--- src/rtl/frame_rd_stream_if.sv ---
// Frame-buffer read port bundle: request/address out, read data back.
// The stream stage owns the master side.
interface frame_rd_stream_if;
  logic        avl_read_req;
  logic [28:0] avl_addr;
  logic        avl_ready;
  logic [31:0] rd_data;
  logic        rd_data_valid;

  modport master (
    output avl_read_req,
    output avl_addr,
    input  avl_ready,
    input  rd_data,
    input  rd_data_valid
  );

  modport slave (
    input  avl_read_req,
    input  avl_addr,
    output avl_ready,
    output rd_data,
    output rd_data_valid
  );
endinterface

--- src/rtl/frame_rd_stream.sv ---
// Frame read-out stage: credit-managed prefetch FIFO feeding the HDMI pixel bus.
// Define FRAME_RD_UNDERFLOW_MARK_EN to emit magenta on underflow cycles.
module frame_rd_stream #(
  parameter int          H_ACTIVE   = 640,
  parameter int          V_ACTIVE   = 480,
  parameter logic [28:0] BASE_ADDR  = 29'd0,
  parameter int          FIFO_DEPTH = 16
) (
  input  logic                        clk,
  input  logic                        reset,
  input  logic                        ram_rdy,
  frame_rd_stream_if.master           bus,
  input  logic                        frame_start,
  input  logic                        vid_de,
  output logic [23:0]                 pix_data,
  output logic                        underflow,
  output logic [$clog2(FIFO_DEPTH):0] fifo_level
);

  localparam int AW = $clog2(FIFO_DEPTH);
  localparam int LW = AW + 1;
  localparam logic [28:0] LAST_ADDR =
    BASE_ADDR + 29'(H_ACTIVE * V_ACTIVE - 1);
  localparam logic [LW:0] DEPTH_W = (LW+1)'(FIFO_DEPTH);

  typedef enum logic [1:0] {
    IDLE,
    FETCH,
    FLUSH
  } state_t;

  state_t state, state_nxt;

  logic [LW-1:0] outst, outst_nxt;
  logic [LW-1:0] drop_cnt, drop_nxt;
  logic [LW-1:0] lvl_nxt;
  logic [LW:0]   credit_sum;
  logic          req_nxt;
  logic [28:0]   addr_nxt;
  logic          reload_pend, reload_nxt;
  logic [23:0]   mem [FIFO_DEPTH];
  logic [AW-1:0] wptr, rptr;
  logic          acc, hold, ret, push, pop;
  logic          empty, full, uflow, dropping;
  logic          unused_hi;

  assign unused_hi = ^bus.rd_data[31:24];

  assign acc      = bus.avl_read_req & bus.avl_ready;
  assign hold     = bus.avl_read_req & ~bus.avl_ready;
  assign ret      = bus.rd_data_valid & (outst != '0);
  assign dropping = ret & (drop_cnt != '0);
  assign empty    = (fifo_level == '0);
  assign full     = (fifo_level == LW'(FIFO_DEPTH));
  assign pop      = vid_de & ~empty;
  assign uflow    = vid_de & empty;
  // a word landing in the frame_start cycle belongs to the old frame
  assign push     = ret & (drop_cnt == '0) & ~frame_start;

  assign outst_nxt = outst + LW'(acc) - LW'(ret);
  assign lvl_nxt   = frame_start ? '0 :
                     fifo_level + LW'(push) - LW'(pop);
  assign drop_nxt  = frame_start ? outst_nxt :
                     drop_cnt - LW'(dropping);
  assign credit_sum = {1'b0, outst_nxt} + {1'b0, lvl_nxt};

  always_ff @(posedge clk) begin
    if (!reset) state <= IDLE;
    else        state <= state_nxt;
  end

  always_comb begin
    state_nxt = state;
    unique case (state)
      IDLE: begin
        if (frame_start && drop_nxt != '0)
          state_nxt = FLUSH;
        else if (ram_rdy)
          state_nxt = FETCH;
      end
      FETCH: begin
        if (frame_start && drop_nxt != '0)
          state_nxt = FLUSH;
        else if (!ram_rdy && !hold)
          state_nxt = IDLE;
      end
      FLUSH: begin
        if (drop_nxt == '0)
          state_nxt = FETCH;
      end
      default: state_nxt = IDLE;
    endcase
  end

  always_comb begin
    req_nxt = hold |
      ((state_nxt == FETCH) & ram_rdy &
       (credit_sum < DEPTH_W));
    addr_nxt   = bus.avl_addr;
    reload_nxt = reload_pend;
    if (acc) begin
      reload_nxt = 1'b0;
      if (frame_start || reload_pend ||
          bus.avl_addr == LAST_ADDR)
        addr_nxt = BASE_ADDR;
      else
        addr_nxt = bus.avl_addr + 29'd1;
    end else if (frame_start) begin
      // a held request keeps its address; reload after it goes
      if (bus.avl_read_req) reload_nxt = 1'b1;
      else                  addr_nxt   = BASE_ADDR;
    end
  end

  always_ff @(posedge clk) begin
    if (!reset) begin
      bus.avl_read_req <= 1'b0;
      bus.avl_addr     <= BASE_ADDR;
      reload_pend      <= 1'b0;
      outst            <= '0;
      drop_cnt         <= '0;
      fifo_level       <= '0;
      wptr             <= '0;
      rptr             <= '0;
      pix_data         <= '0;
      underflow        <= 1'b0;
    end else begin
      bus.avl_read_req <= req_nxt;
      bus.avl_addr     <= addr_nxt;
      reload_pend      <= reload_nxt;
      outst            <= outst_nxt;
      drop_cnt         <= drop_nxt;
      fifo_level       <= lvl_nxt;
      if (frame_start) begin
        wptr <= '0;
        rptr <= '0;
      end else begin
        if (push) wptr <= wptr + AW'(1);
        if (pop)  rptr <= rptr + AW'(1);
      end
      if (pop)
        pix_data <= mem[rptr];
`ifdef FRAME_RD_UNDERFLOW_MARK_EN
      else if (uflow)
        pix_data <= 24'hFF00FF;
`endif
      if (uflow) underflow <= 1'b1;
    end
  end

  always_ff @(posedge clk) begin
    if (push) mem[wptr] <= bus.rd_data[23:0];
  end

  a_no_push_full: assert property (
    @(posedge clk) disable iff (!reset)
    !(push && full));

endmodule

--- src/flat_wrapper.sv ---
// flat-port wrapper written by rule: the top's interface ports become plain ports
module frame_rd_stream_flat 
#(
  parameter int          H_ACTIVE   = 640,
  parameter int          V_ACTIVE   = 480,
  parameter logic [28:0] BASE_ADDR  = 29'd0,
  parameter int          FIFO_DEPTH = 16
)
  (clk, reset, ram_rdy, frame_start, vid_de, pix_data, underflow, fifo_level, bus_avl_read_req, bus_avl_addr, bus_avl_ready, bus_rd_data, bus_rd_data_valid);
  frame_rd_stream_if bus_i ();
  input  logic clk;
  input  logic reset;
  input  logic ram_rdy;
  input  logic frame_start;
  input  logic vid_de;
  output logic [23:0] pix_data;
  output logic underflow;
  output logic [$clog2(FIFO_DEPTH):0] fifo_level;
  output wire logic [$bits(bus_i.avl_read_req)-1:0] bus_avl_read_req;
  output wire logic [$bits(bus_i.avl_addr)-1:0] bus_avl_addr;
  input wire logic [$bits(bus_i.avl_ready)-1:0] bus_avl_ready;
  input wire logic [$bits(bus_i.rd_data)-1:0] bus_rd_data;
  input wire logic [$bits(bus_i.rd_data_valid)-1:0] bus_rd_data_valid;
  assign bus_avl_read_req = bus_i.avl_read_req;
  assign bus_avl_addr = bus_i.avl_addr;
  assign bus_i.avl_ready = bus_avl_ready;
  assign bus_i.rd_data = bus_rd_data;
  assign bus_i.rd_data_valid = bus_rd_data_valid;
  frame_rd_stream #(.H_ACTIVE(H_ACTIVE), .V_ACTIVE(V_ACTIVE), .BASE_ADDR(BASE_ADDR), .FIFO_DEPTH(FIFO_DEPTH)) u_core (.clk(clk), .reset(reset), .ram_rdy(ram_rdy), .bus(bus_i), .frame_start(frame_start), .vid_de(vid_de), .pix_data(pix_data), .underflow(underflow), .fifo_level(fifo_level));
endmodule
--- config.mk ---
export PLATFORM = ihp-sg13g2
export DESIGN_NAME = frame_rd_stream_flat
export DESIGN_NICKNAME = d
export VERILOG_FILES = /design/src/rtl/frame_rd_stream_if.sv /design/src/rtl/frame_rd_stream.sv /design/src/flat_wrapper.sv
export SDC_FILE = /design/constraint.sdc
export NUM_CORES = 1
export LEC_CHECK = 0
export ABC_AREA = 1
export BUFFER_PORTS_ARGS = -buffer_cell sg13g2_buf_2
export CORE_UTILIZATION = 55
export CTS_BUF_LIST = sg13g2_buf_16
export CTS_CLUSTER_DIAMETER = 30
export CTS_CLUSTER_SIZE = 8
export DETAILED_ROUTE_END_ITERATION = 16
export PLACE_DENSITY = 0.76
export SLEW_MARGIN = 10
export SYNTH_ARGS = -nofsm -noshare
export SYNTH_HDL_FRONTEND = slang
export SYNTH_SLANG_ARGS = --single-unit
--- constraint.sdc ---
create_clock -name clk -period 3.55 [get_ports clk]
set_clock_uncertainty 0.2 [all_clocks]
set_input_delay 0.71 -clock clk [delete_from_list [all_inputs] [get_ports clk]]
set_output_delay 0.71 -clock clk [all_outputs]
set_load 0.01 [all_outputs]
Yosys cells after proc, flatten, opt, wreduce, memory -nomap -nowiden
Memories as Yosys holds them, arrays and structs flattened. A register that Yosys moved wholly into a read port is not among the register bits.
Index checks and enable logic that the tools add are counted.
- logic and storage cells: 74
- bits of input ports: 39
- memory bits (writable): 384
- register bits: 57
- memories kept: 1
- memory list (name ; words ; width ; read ports ; clocked after Yosys merged registers in ; write ports ; line ; RTL):
    u_core.mem ; 16 ; 24 ; 1 ; 1 ; 1 ; frame_rd_stream.sv:41 ; logic [23:0] mem [FIFO_DEPTH];
- order comparisons: 1
- reductions and logical operators: 19
- bitwise gates (word level): 15
- add/subtract/negate cells: 9
- muxes and demuxes: 14
- equal/unequal tests: 5
- operator list (cell ; count):
    29-bit 2-to-1 mux ; 4
    29-bit by 1-bit adder with 29-bit output, second input constant ; 1
    29-bit by 19-bit == test with 1-bit output, second input constant ; 1
    5-bit zero test ; 3
    5-bit nonzero test ; 3
    5-bit by 1-bit subtractor with 5-bit output ; 3
    5-bit by 1-bit adder with 5-bit output ; 2
    1-bit AND ; 10
    2-bit 2-to-1 mux ; 5
    5-bit 2-to-1 mux ; 2
    4-bit by 1-bit adder with 4-bit output, second input constant ; 2
    5-bit by 5-bit adder with 6-bit output ; 1
    6-bit by 5-bit < comparator with 1-bit output, second input constant ; 1
    2-bit one-hot mux with 3 select lines ; 1
    2-bit by 1-bit == test with 1-bit output, second input constant ; 2
    1-bit NOT ; 4
    2-bit AND reduction ; 2
    2-bit OR reduction ; 2
    1-bit zero test ; 3
    2-bit == test, second input constant ; 1
    1-bit logical AND ; 2
    2-bit zero test ; 1
    1-bit logical OR ; 2
    1-bit 2-to-1 mux ; 2
    3 further kinds ; 3

Longest topological paths before layout
Gate-level depths: netlist of run 1.
- depth after elaboration: 13
- gate-level depth with buffers: 19

Worst setup path before layout of run 1
No wires, ideal clock.
- path type: input -> register
- start: input frame_start
- end: register u_core.bus.avl_addr[28] (netlist name)
- data arrival time: 2.081 ns
- cell stages on the path: 14
- path buffers: 3
- setup time: 0.119 ns
- slack: 1.150 ns
- cells stage by stage: buf_8 > nand2_1 > nand2_2 > buf_8 > nand3_1 > nor3_2 > nand4_1 > nor3_2 > nand4_1 > nor3_2 > buf_8 > nand3_1 > nand2b_2 > nor2b_2
- longest elaborated chain between the ends: 4
- elaborated cells between the ends (all ways): 6
- RTL lines (item ; line ; RTL):
    from (decl) ; flat_wrapper.sv:14 ; input logic frame_start;
    1-bit logical OR (2 in a row) ; frame_rd_stream.sv:103 ; if (frame_start || reload_pend ||
    29-bit 2-to-1 mux ; frame_rd_stream.sv:103 ;
    29-bit 2-to-1 mux ; frame_rd_stream.sv:101 ; if (acc) begin
Several ways; a longest one is shown, not always the timed one.
A chain may end at the register's enable or synchronous reset.

Final worst setup path of run 1
- start: input bus_rd_data_valid
- end: memory u_core.mem[0][13]
- longest elaborated chain between the ends: 5
- RTL lines (item ; line ; RTL):
    from (decl) ; flat_wrapper.sv:23 ; input wire logic [$bits(bus_i.rd_data_valid)-1:0] bus_rd_data_valid;
    1-bit AND ; frame_rd_stream.sv:51 ; assign ret = bus.rd_data_valid & (outst != '0);
    1-bit AND (2 in a row) ; frame_rd_stream.sv:58 ; assign push = ret & (drop_cnt == '0) & ~frame_start;
    1-bit 2-to-1 mux ; frame_rd_stream.sv:152 ; if (push) mem[wptr] <= bus.rd_data[23:0];
    1-bit 2-to-1 mux (not written as such) ; frame_rd_stream.sv:152 ;
    to (decl) ; frame_rd_stream.sv:41 ;
No other way between the ends.

==> impl.org, run 1 <==
** Outcome
- Result of the run :: finished, violations left
- Violated checks :: fanout limit

** Cells and area
- 0 antenna diodes ended up in the layout.
- Layout overhead on the synthesized area :: 33.6%
- The finished layout holds approximately 3400 standard cells, fillers aside.
- For this run, the post-layout net count is 3313.
- Final instance area :: 0.0529 mm^2
- Fraction of final layout cells with drive strength greater than 1 :: 10.2%

** Die
- Tapcells inserted :: 0
- Row cnt :: 70
- Die X :: just over 300 um
- The die covers 0.0920 mm^2.
- The initial utilization of the core area, before any placement, comes to 55.9%.
- Std-Cell Core Area :: approximately 0.07 mm^2
- The die is 303 um tall.
- # IOs :: 99

** STA
- The number of max-slew violations in the final report is 0.
- Setup repair after global routing missed its margin :: no
- The max-fanout violation count is 1.
- In this run the tightest slew margin relative to its limit is 78.8%.
- The number of failing hold endpoints at the final stage came to 0.
- Setup violators final :: 0
- Derived from the worst setup path, the maximum achievable clock frequency is 389 MHz.
- Adding up every negative setup slack in the final design gives 0 ns.
- The routed design could run at a clock period as short as 2.57 ns.
- Transition time at the pin with the least slew margin :: 0.532 ns
- The worst path uses 72.3% of the clock period.
- Final Hold Slack :: 0.0799 ns

** Routing
- Final wirelength :: 87900 um
- Total length of routed Metal3 wires :: 38400 um
- Detailed router's first-iteration violation count :: approximately 1200
- DRC :: 0
- DR pass1 iterations :: 4
- After detailed routing, the average wire length per cell comes to 26.2 um.
- Wire segments on Metal4 add up to 4460 um in the final route.
- Antenna-violating nets left :: 0
- Wl on Metal2 :: 45000 um
- Drt via density :: between 5 and 6
- Total number of vias :: 19773

** Critical path
- At the worst endpoint, the required time is between 3 and 4 ns.
- STA classifies the critical path startpoint as an input pin.
- Critical-path maximum fanout :: 8
- Data arrives at the worst endpoint at approximately 2.6 ns.
- Kind of capture point of the worst setup path :: flip-flop
- Critical setup path kind :: in -> reg
- Register-to-register path setup slack :: 1.05 ns

** Power
- Clock network fraction of design power :: between 50 and 60%
- Combinational group share of total power :: 5.4%
- Cell internal power was estimated by the tool at roughly 15000 uW.
- Pwr Density :: 349 mW/mm^2
- Peak ir drop on the vdd network :: around 14000 uV
- Summing internal, switching and leakage power gives roughly 18000 uW.
- Switching power summed over all nets :: 3290 uW
- Static power due to leakage :: 1.55 uW
- Net switching is 17.8% of the power.
- Registers are responsible for 40.9% of the overall power.

** Synthesis
- By area the synthesized netlist is led by dfrbpq_1 (58%), o21ai_1 (10%), nand2_1 (9.7%), nand3_1 (4.4%), nand2b_1 (3.6%).
- Post-synthesis average cell area :: ~16 um^2
- In the synthesized netlist the dominant register cell turns out to be dfrbpq_1.
- Sequential cells were found to cover a little under three fifths of the synthesized design area.
- After synthesis the netlist holds a flip-flop and latch count of 465.
- Post-synth top area cell :: dfrbpq_1
- Number of cells produced by synthesis :: between 2000 and 2500
- In this run, distinct cell masters in the synthesized netlist total 31.
- Top cell type's share of synthesized area :: between 50 and 60%
- For this run, the number of Yosys warnings is 1.
- Cell area after synthesis :: roughly 0.040 mm^2

** Placed design
- Port buffering added 90 buffers.
- At the end of routability-driven placement, the weighted congestion stood at 0.489.
- The HPWL after detailed placement is 61200 um.
- Dpl cells :: 3099
- Placed cell area :: 0.0443 mm^2

** Global route
- Global route total overflow :: 0
- The initial antenna violation count was 0.
- The number of global-route vias before repair was 19479.
- Entering global routing, the biggest net connects 17 pins.
- Global router's overall resource usage :: between 10% and 20%
- Wire length of the first global-routing pass :: about 140000 um

** Clocking
- The number of setup buffers added after CTS is 0.
- The tree built by TritonCTS fans out to 465 sinks.
- Buffers inserted to repair hold after CTS numbered 0.
- Insertion delay to the later sink of the worst-skew pair :: 0.38 ns
- Post-CTS repair changed the size of 0 cells.
- The root buffer cell chosen for the clock tree is buf_16.
- TritonCTS built the clock tree.
- Number of buffers created by CTS :: ~170
- The clock tree synthesis step divided the H-tree into 5 levels.
- Counting along the longest clock path gives a buffer depth of 4.
- After clock tree synthesis, the clock-pin slew on the worst setup and hold paths is 0.02 ns.

** Run
- Across the run, the number of max-cap violations was 0.

** Worst hold path
- The tightest min-delay check is of the reg -> reg type.
## flip-flops by register name, summed over array words and instances (netlist names), 4 cells and up
register             cells
u_core.mem             384
u_core.bus.avl_addr     29
u_core.pix_data         24
u_core.drop_cnt          5
u_core.fifo_level        5
u_core.outst             5
u_core.rptr              4
u_core.wptr              4
## power groups by stage
| stage | sequential, uW | clock (uW) | combinational [uW] |
|---|---|---|---|
| after floorplan | 7580 | 0 | 700 |
| after global placement | 7590 | 0 | 925 |
| after detailed placement | 7600 | 0 | 958 |
| after CTS | 7560 | 9920 | 979 |
| after global routing | 7570 | 10200 | 1120 |
| final | 7560 | 9930 | 1000 |
## cell usage in the layout, fill, tap and decap left out, types with 9 or more instances in the layout
cell	n
and2_1	16
xnor2_1	9
a221oi_1	25
tiehi	465
a22oi_1	28
nor2_1	96
nand4_1	9
nand3_1	191
nor3_1	34
inv_1	129
buf_1	263
nand2b_1	157
inv_4	14
nor2b_1	9
a21oi_1	126
buf_2	105
buf_16	178
o21ai_1	439
inv_2	27
dfrbpq_1	465
nand2_1	531
## layer usage
layer / part of all wire [%] / vias to the layer above / global-route usage [%]
Metal5: 0.015 / - / 0
Metal4: 5.1 / 4 / 0.166
Metal3: 44 / 726 / 19.3
Metal2: 51 / 9165 / 30.7
Metal1: - / 9878 / -
## path summary, 6_finish.rpt
path                                  to  cells past startpoint                   startpoint
min reg2reg  u_core.mem[9][19]$_DFFE_PP_                      2  u_core.mem[9][19]$_DFFE_PP_
max          u_core.mem[0][13]$_DFFE_PP_                     12            bus_rd_data_valid
max reg2reg  u_core.mem[0][13]$_DFFE_PP_                     13   u_core.outst[2]$_SDFF_PN0_
min          u_core.mem[9][19]$_DFFE_PP_                      2  u_core.mem[9][19]$_DFFE_PP_
## area by class of cell
type | count | area, um^2
repair buffers | 372 | 2920
clock buffers | 178 | 8070
flip-flops and latches | 465 | 22800
inverters | 92 | 503
tie cells | 465 | 3370
multi-input cells | 1705 | 14700
clock inverters | 78 | 548
fillers | 2934 | 18000
## Yosys cell counts, drive strengths merged, types with 9 or more instances
library cell / number
a21oi: 126
a221oi: 25
a22oi: 28
and2: 16
buf: 203
dfrbpq: 465
inv: 92
nand2: 535
nand2b: 158
nand3: 191
nand4: 9
nor2: 100
nor2b: 10
nor3: 37
o21ai: 439
xnor2: 9
## through the flow
step | util, % | worst slack, ns
detailed placement | 62.5 | 0.707
finish | 74.7 | 0.982
floorplan | - | 1.15
global route | 74.7 | 0.853
global placement | 62.5 | 0.819
CTS | 74.7 | 1.07
## critical path, stage by stage
cell and delay [ns]:
buf_2 0.06, nand2_1 0.08, inv_1 0.11, nand2_1 0.23, inv_1 0.21, nand2_1 0.12
nor2_1 0.17, nand2_1 0.30, buf_1 0.27, buf_1 0.22, nand2_1 0.08, o21ai_1 0.06
## logic make-up (layout without fill, tap and decap cells)
logic type	after synthesis	after routing	share of synthesized area (%)
simple gates	1069	1069	21.9
mux	1	1	0.0458
flops	465	465	57.5
compound gates	623	623	14.8
buf+inv	295	720	5.28
other cells	1	465	0.0183
xor+xnor	12	12	0.440
No activity file was read; power rests on OpenSTA's default activity.
==> inputs of run 2 (changes only) <==
ABC_AREA = 0   (was 1)
PLACE_DENSITY = 0.75   (was 0.76)
clock period = 2.6 ns   (was 3.55 ns; I/O delays follow)
==> impl.org, run 2 <==
** Routing
- Total number of vias :: around 14000
- Antenna-violating nets left :: 0
- Dividing the detail-routed wire length by the instance count gives between 30 and 40 um.
- The first routing iteration left between 700 and 800 violations.
- DR pass1 iterations :: 5
- After detailed routing, the number of vias per cell comes to 5.80.
- In the routed design, unresolved DRC markers number 0.
- Wires add up to ~74000 um.

** Synthesis
- The mapped netlist covers 0.0405 mm^2.
- Each instance of the synthesized netlist takes up on average 25.2 um^2.
- Post-synthesis register bit count :: 465
- Counting instances in the post-synthesis netlist gives the leading cell types as dfrbpq_1 (465), mux2_1 (385), mux4_1 (120).
- After synthesis, the share of cell area in mux cells is 28.6%.
- Yosys warning total :: 1
- Summing the areas of all xor and xnor instances in the mapped netlist gives 1.22% of the synthesized area.
- After synthesis, the cell types taking the most area are dfrbpq_1 (56%), mux2_1 (17%), mux4_1 (11%), buf_1 (2.1%), nand2_1 (1.5%).
- Sequential cells were found to cover a little under three fifths of the synthesized design area.
- Combinational family with the most area after synthesis :: multiplexers
- Post-synth top area cell :: dfrbpq_1
- Count of unique library cells instantiated by Yosys :: 36
- Most frequent cell after synthesis :: dfrbpq_1
- Top cell type's share of synthesized area :: 56.3%
- Of the total synthesized cell area, the portion taken by AND, OR, NAND and NOR gates is 6.59%.
- The synthesized netlist devotes 1.99% of its cell area to compound gates.
- Among all flip-flop cells after synthesis, the most frequent one is dfrbpq_1.
- Synthesis handed over a netlist of 1603 instances.

** Cells and area
- Register with the most flip-flops :: u_core.mem
- Max reg flops :: 384
- Commonest non-fill, non-tap cells in the layout :: dfrbpq_1 (465), tiehi (465), mux2_1 (385)
- Sequential Area :: around 0.023 mm^2
- After the last flow step, the layout net total stands at 2373.
- In the final layout, the multi-input gates occupy around 0.016 mm^2.
- Total of fill cells in the finished design :: 2766
- Fraction of final layout cells with drive strength greater than 1 :: ~15%
- Biggest regs :: u_core.mem: 384 flops, u_core.bus.avl_addr: 29 flops, u_core.pix_data: 24 flops
- Compared with the post-synthesis result, the final layout area differs by 30.3%.
- 0 antenna diodes ended up in the layout.

** Power
- The worst-case IR drop observed on VDD is 4800 uV.
- Summed over all cells, the static leakage comes to around 1.7 uW.
- Pwr Density :: 452 mW/mm^2

** Clocking
- Count of buffers added by post-CTS timing repair for setup :: 0
- Library cell used as clock root buffer :: buf_16
- At the later pin of the worst-skew pair, clock insertion delay measures 0.38 ns.
- The longest clock path from root to sink contains 4 buffers.
- In this run, CTS created clock tree buffers numbering 172.
- After clock tree synthesis, the clock-pin slew on the worst setup and hold paths is 0.02 ns.
- CTS tree :: done
- For this design, the sink count on the clock tree is 465.
- The number of hold buffers added after CTS was 0.
- Gates resized during post-CTS repair numbered 0.
- CTS built an H-tree with a depth of 5.

** Critical path
- Startpoint type of the worst setup path :: flip-flop
- Endpoint of the worst-slack reg-to-reg timing path :: u_core.mem[6][20]$_DFFE_PP_
- Count of cells along the worst register-to-register path :: 7
- Critical-path maximum fanout :: 6
- The most critical setup path has its startpoint at u_core.drop_cnt[2]$_SDFF_PN0_.
- Cells along the critical path :: nor4_2 > and2_1 > nand2_2 > nor3_2 > nand3_1 > buf_1 > mux2_1
- Largest stage delay, worst path :: roughly 0.48 ns
- Data arrives at the worst endpoint at 2.25 ns.
- Kind of capture point of the worst setup path :: flip-flop
- The setup path with the least slack is of type reg -> reg.
- The most critical setup path has its endpoint at u_core.mem[6][20]$_DFFE_PP_.
- The slowest stage of the critical path belongs to the cell nand3_1.
- Worst Path Required :: 2.66 ns
- Register-to-register path setup slack :: 0.41 ns
- Worst path top cell family by delay :: simple AND/OR/NAND/NOR gates
- Beginning of the worst register-to-register path :: u_core.drop_cnt[2]$_SDFF_PN0_
- Critical path depth in cells :: 7
- Together, buffers and inverters on the worst path number 1.

** STA
- Post-layout worst setup margin :: 0.409 ns
- Final number of hold-violating endpoints :: 0
- The smallest clock period supported by the final layout is computed as 2.19 ns.
- The final critical path takes up 84.3% of the cycle.
- Measured against its own limit, the worst slew margin works out to 74.5%.
- Transition time at the pin with the least slew margin :: roughly 0.64 ns
- Setup repair after global routing left no endpoint under its margin.
- Setup violators final :: 0
- Max-fanout violation count :: 1
- Summed negative setup slack over all endpoints :: 0 ns
- Fmax :: 456 MHz
- Final count of pins violating max slew :: 0

** Global route
- The first global-routing pass estimated 114000 um of wire.
- Global routing used slightly above 10% of the available tracks across all layers.
- The number of global-route vias before repair is about 15000.
- Entering global routing, the biggest net connects 17 pins.
- Initial antenna violation count :: 0
- After global routing the overflow that remains totals 0.

** Outcome
- Result of the run :: finished, violations left
- Violated checks :: fanout limit

** Die
- The die covers 0.0938 mm^2.
- The floorplan step set the die height to 306 um.
- Std-Cell Core Area :: 0.0727 mm^2
- 99 I/O pins were placed.
- The die is between 300 and 400 um wide.
- Row cnt :: 71
- Tapcells inserted :: 0
- Once the floorplan was initialized, standard cells occupied 55.7% of the core.

** Run
- The tool flagged a number of max-cap violations equal to 0.

** Placed design
- Port-buffer cells :: 90
- Prior to clock tree synthesis, the placed netlist has a worst setup slack of 0.138 ns.
- Detailed-placement wirelength estimate :: 52200 um
- Routability-driven placement finished with a final weighted congestion of 0.475.

** Worst hold path
- The startpoint identified for the worst hold timing path is u_core.reload_pend$_SDFFE_PP0P_.
- Type of the worst min-delay path :: reg -> reg
run 2: cell types whose count changed after synthesis, moves of 17 or more:
| cell | before | now |
|---|---|---|
| nor2_1 | 96 | 68 |
| mux4_1 | 0 | 120 |
| nand2_1 | 531 | 84 |
| buf_4 | 0 | 27 |
| buf_1 | 171 | 118 |
| a22oi_1 | 28 | 6 |
| a221oi_1 | 25 | 8 |
| mux2_1 | 1 | 385 |
| inv_1 | 91 | 23 |
| nand2b_1 | 157 | 13 |
| a21oi_1 | 126 | 48 |
| nor3_1 | 34 | 16 |
| o21ai_1 | 439 | 14 |
| nand3_1 | 191 | 19 |
run 2: through the flow:
step                      hold slack (ns)  instance area, um^2  std cells  total power (uW)  utilization, %
after global placement             0.0707                44100       2160             10400            60.8
after floorplan                    0.0622                43800       2067             10300               -
final                              0.0823                52700       2416             23800            72.6
after global routing               0.0927                52700       2416             24300            72.6
after CTS                          0.0879                52700       2416             23900            72.6
after detailed placement           0.0836                44100       2160             10400            60.8
run 2: how the worst min path moves through the flow:
stage,endpoint,slack (ns),depth (start not counted)
after CTS,u_core.reload_pend$_SDFFE_PP0P_,0.09,2
final,u_core.reload_pend$_SDFFE_PP0P_,0.08,2
after floorplan,u_core.reload_pend$_SDFFE_PP0P_,0.06,2
after detailed placement,u_core.reload_pend$_SDFFE_PP0P_,0.08,2
after global placement,u_core.reload_pend$_SDFFE_PP0P_,0.07,2
after global routing,u_core.outst[4]$_SDFF_PN0_,0.09,2
run 2: layer usage:
| layer | track usage (%) | up-vias | routed length (um) |
|---|---|---|---|
| Metal5 | 0 | - | 0 |
| Metal4 | 0.200 | 0 | 1110 |
| Metal3 | 16.1 | 156 | 31600 |
| Metal2 | 25.9 | 6526 | 41100 |
| Metal1 | - | 7339 | - |
run 2: layout make-up:
class	instances	share of cell area, %
Clock buffer	177	15.2
Clock inverter	79	1.07
Inverter	23	0.237
Multi-Input combinational cell	917	29.4
Sequential cell	465	43.2
Tie cell	465	6.40
Timing Repair Buffer	290	4.44
run 2: cell families after synthesis:
family | count (synthesis)
mux | 505
flops | 465
simple gates | 297
buf+inv | 220
compound gates | 81
xor+xnor | 34
other cells | 1
run 2: power breakdown:
| group | switching, uW | internal (uW) |
|---|---|---|
| clock network | 3460 | 10000 |
| logic | 255 | 226 |
| registers | 38.8 | 9850 |
run 2: worst reg2reg max path: cells and delay by family, from the launching register on:
family                 cells  stage delay, ns
AND/OR/NAND/NOR            5            1.17
buffers and inverters      1            0.30
flip-flops                 1            0.22
multiplexers               1            0.18
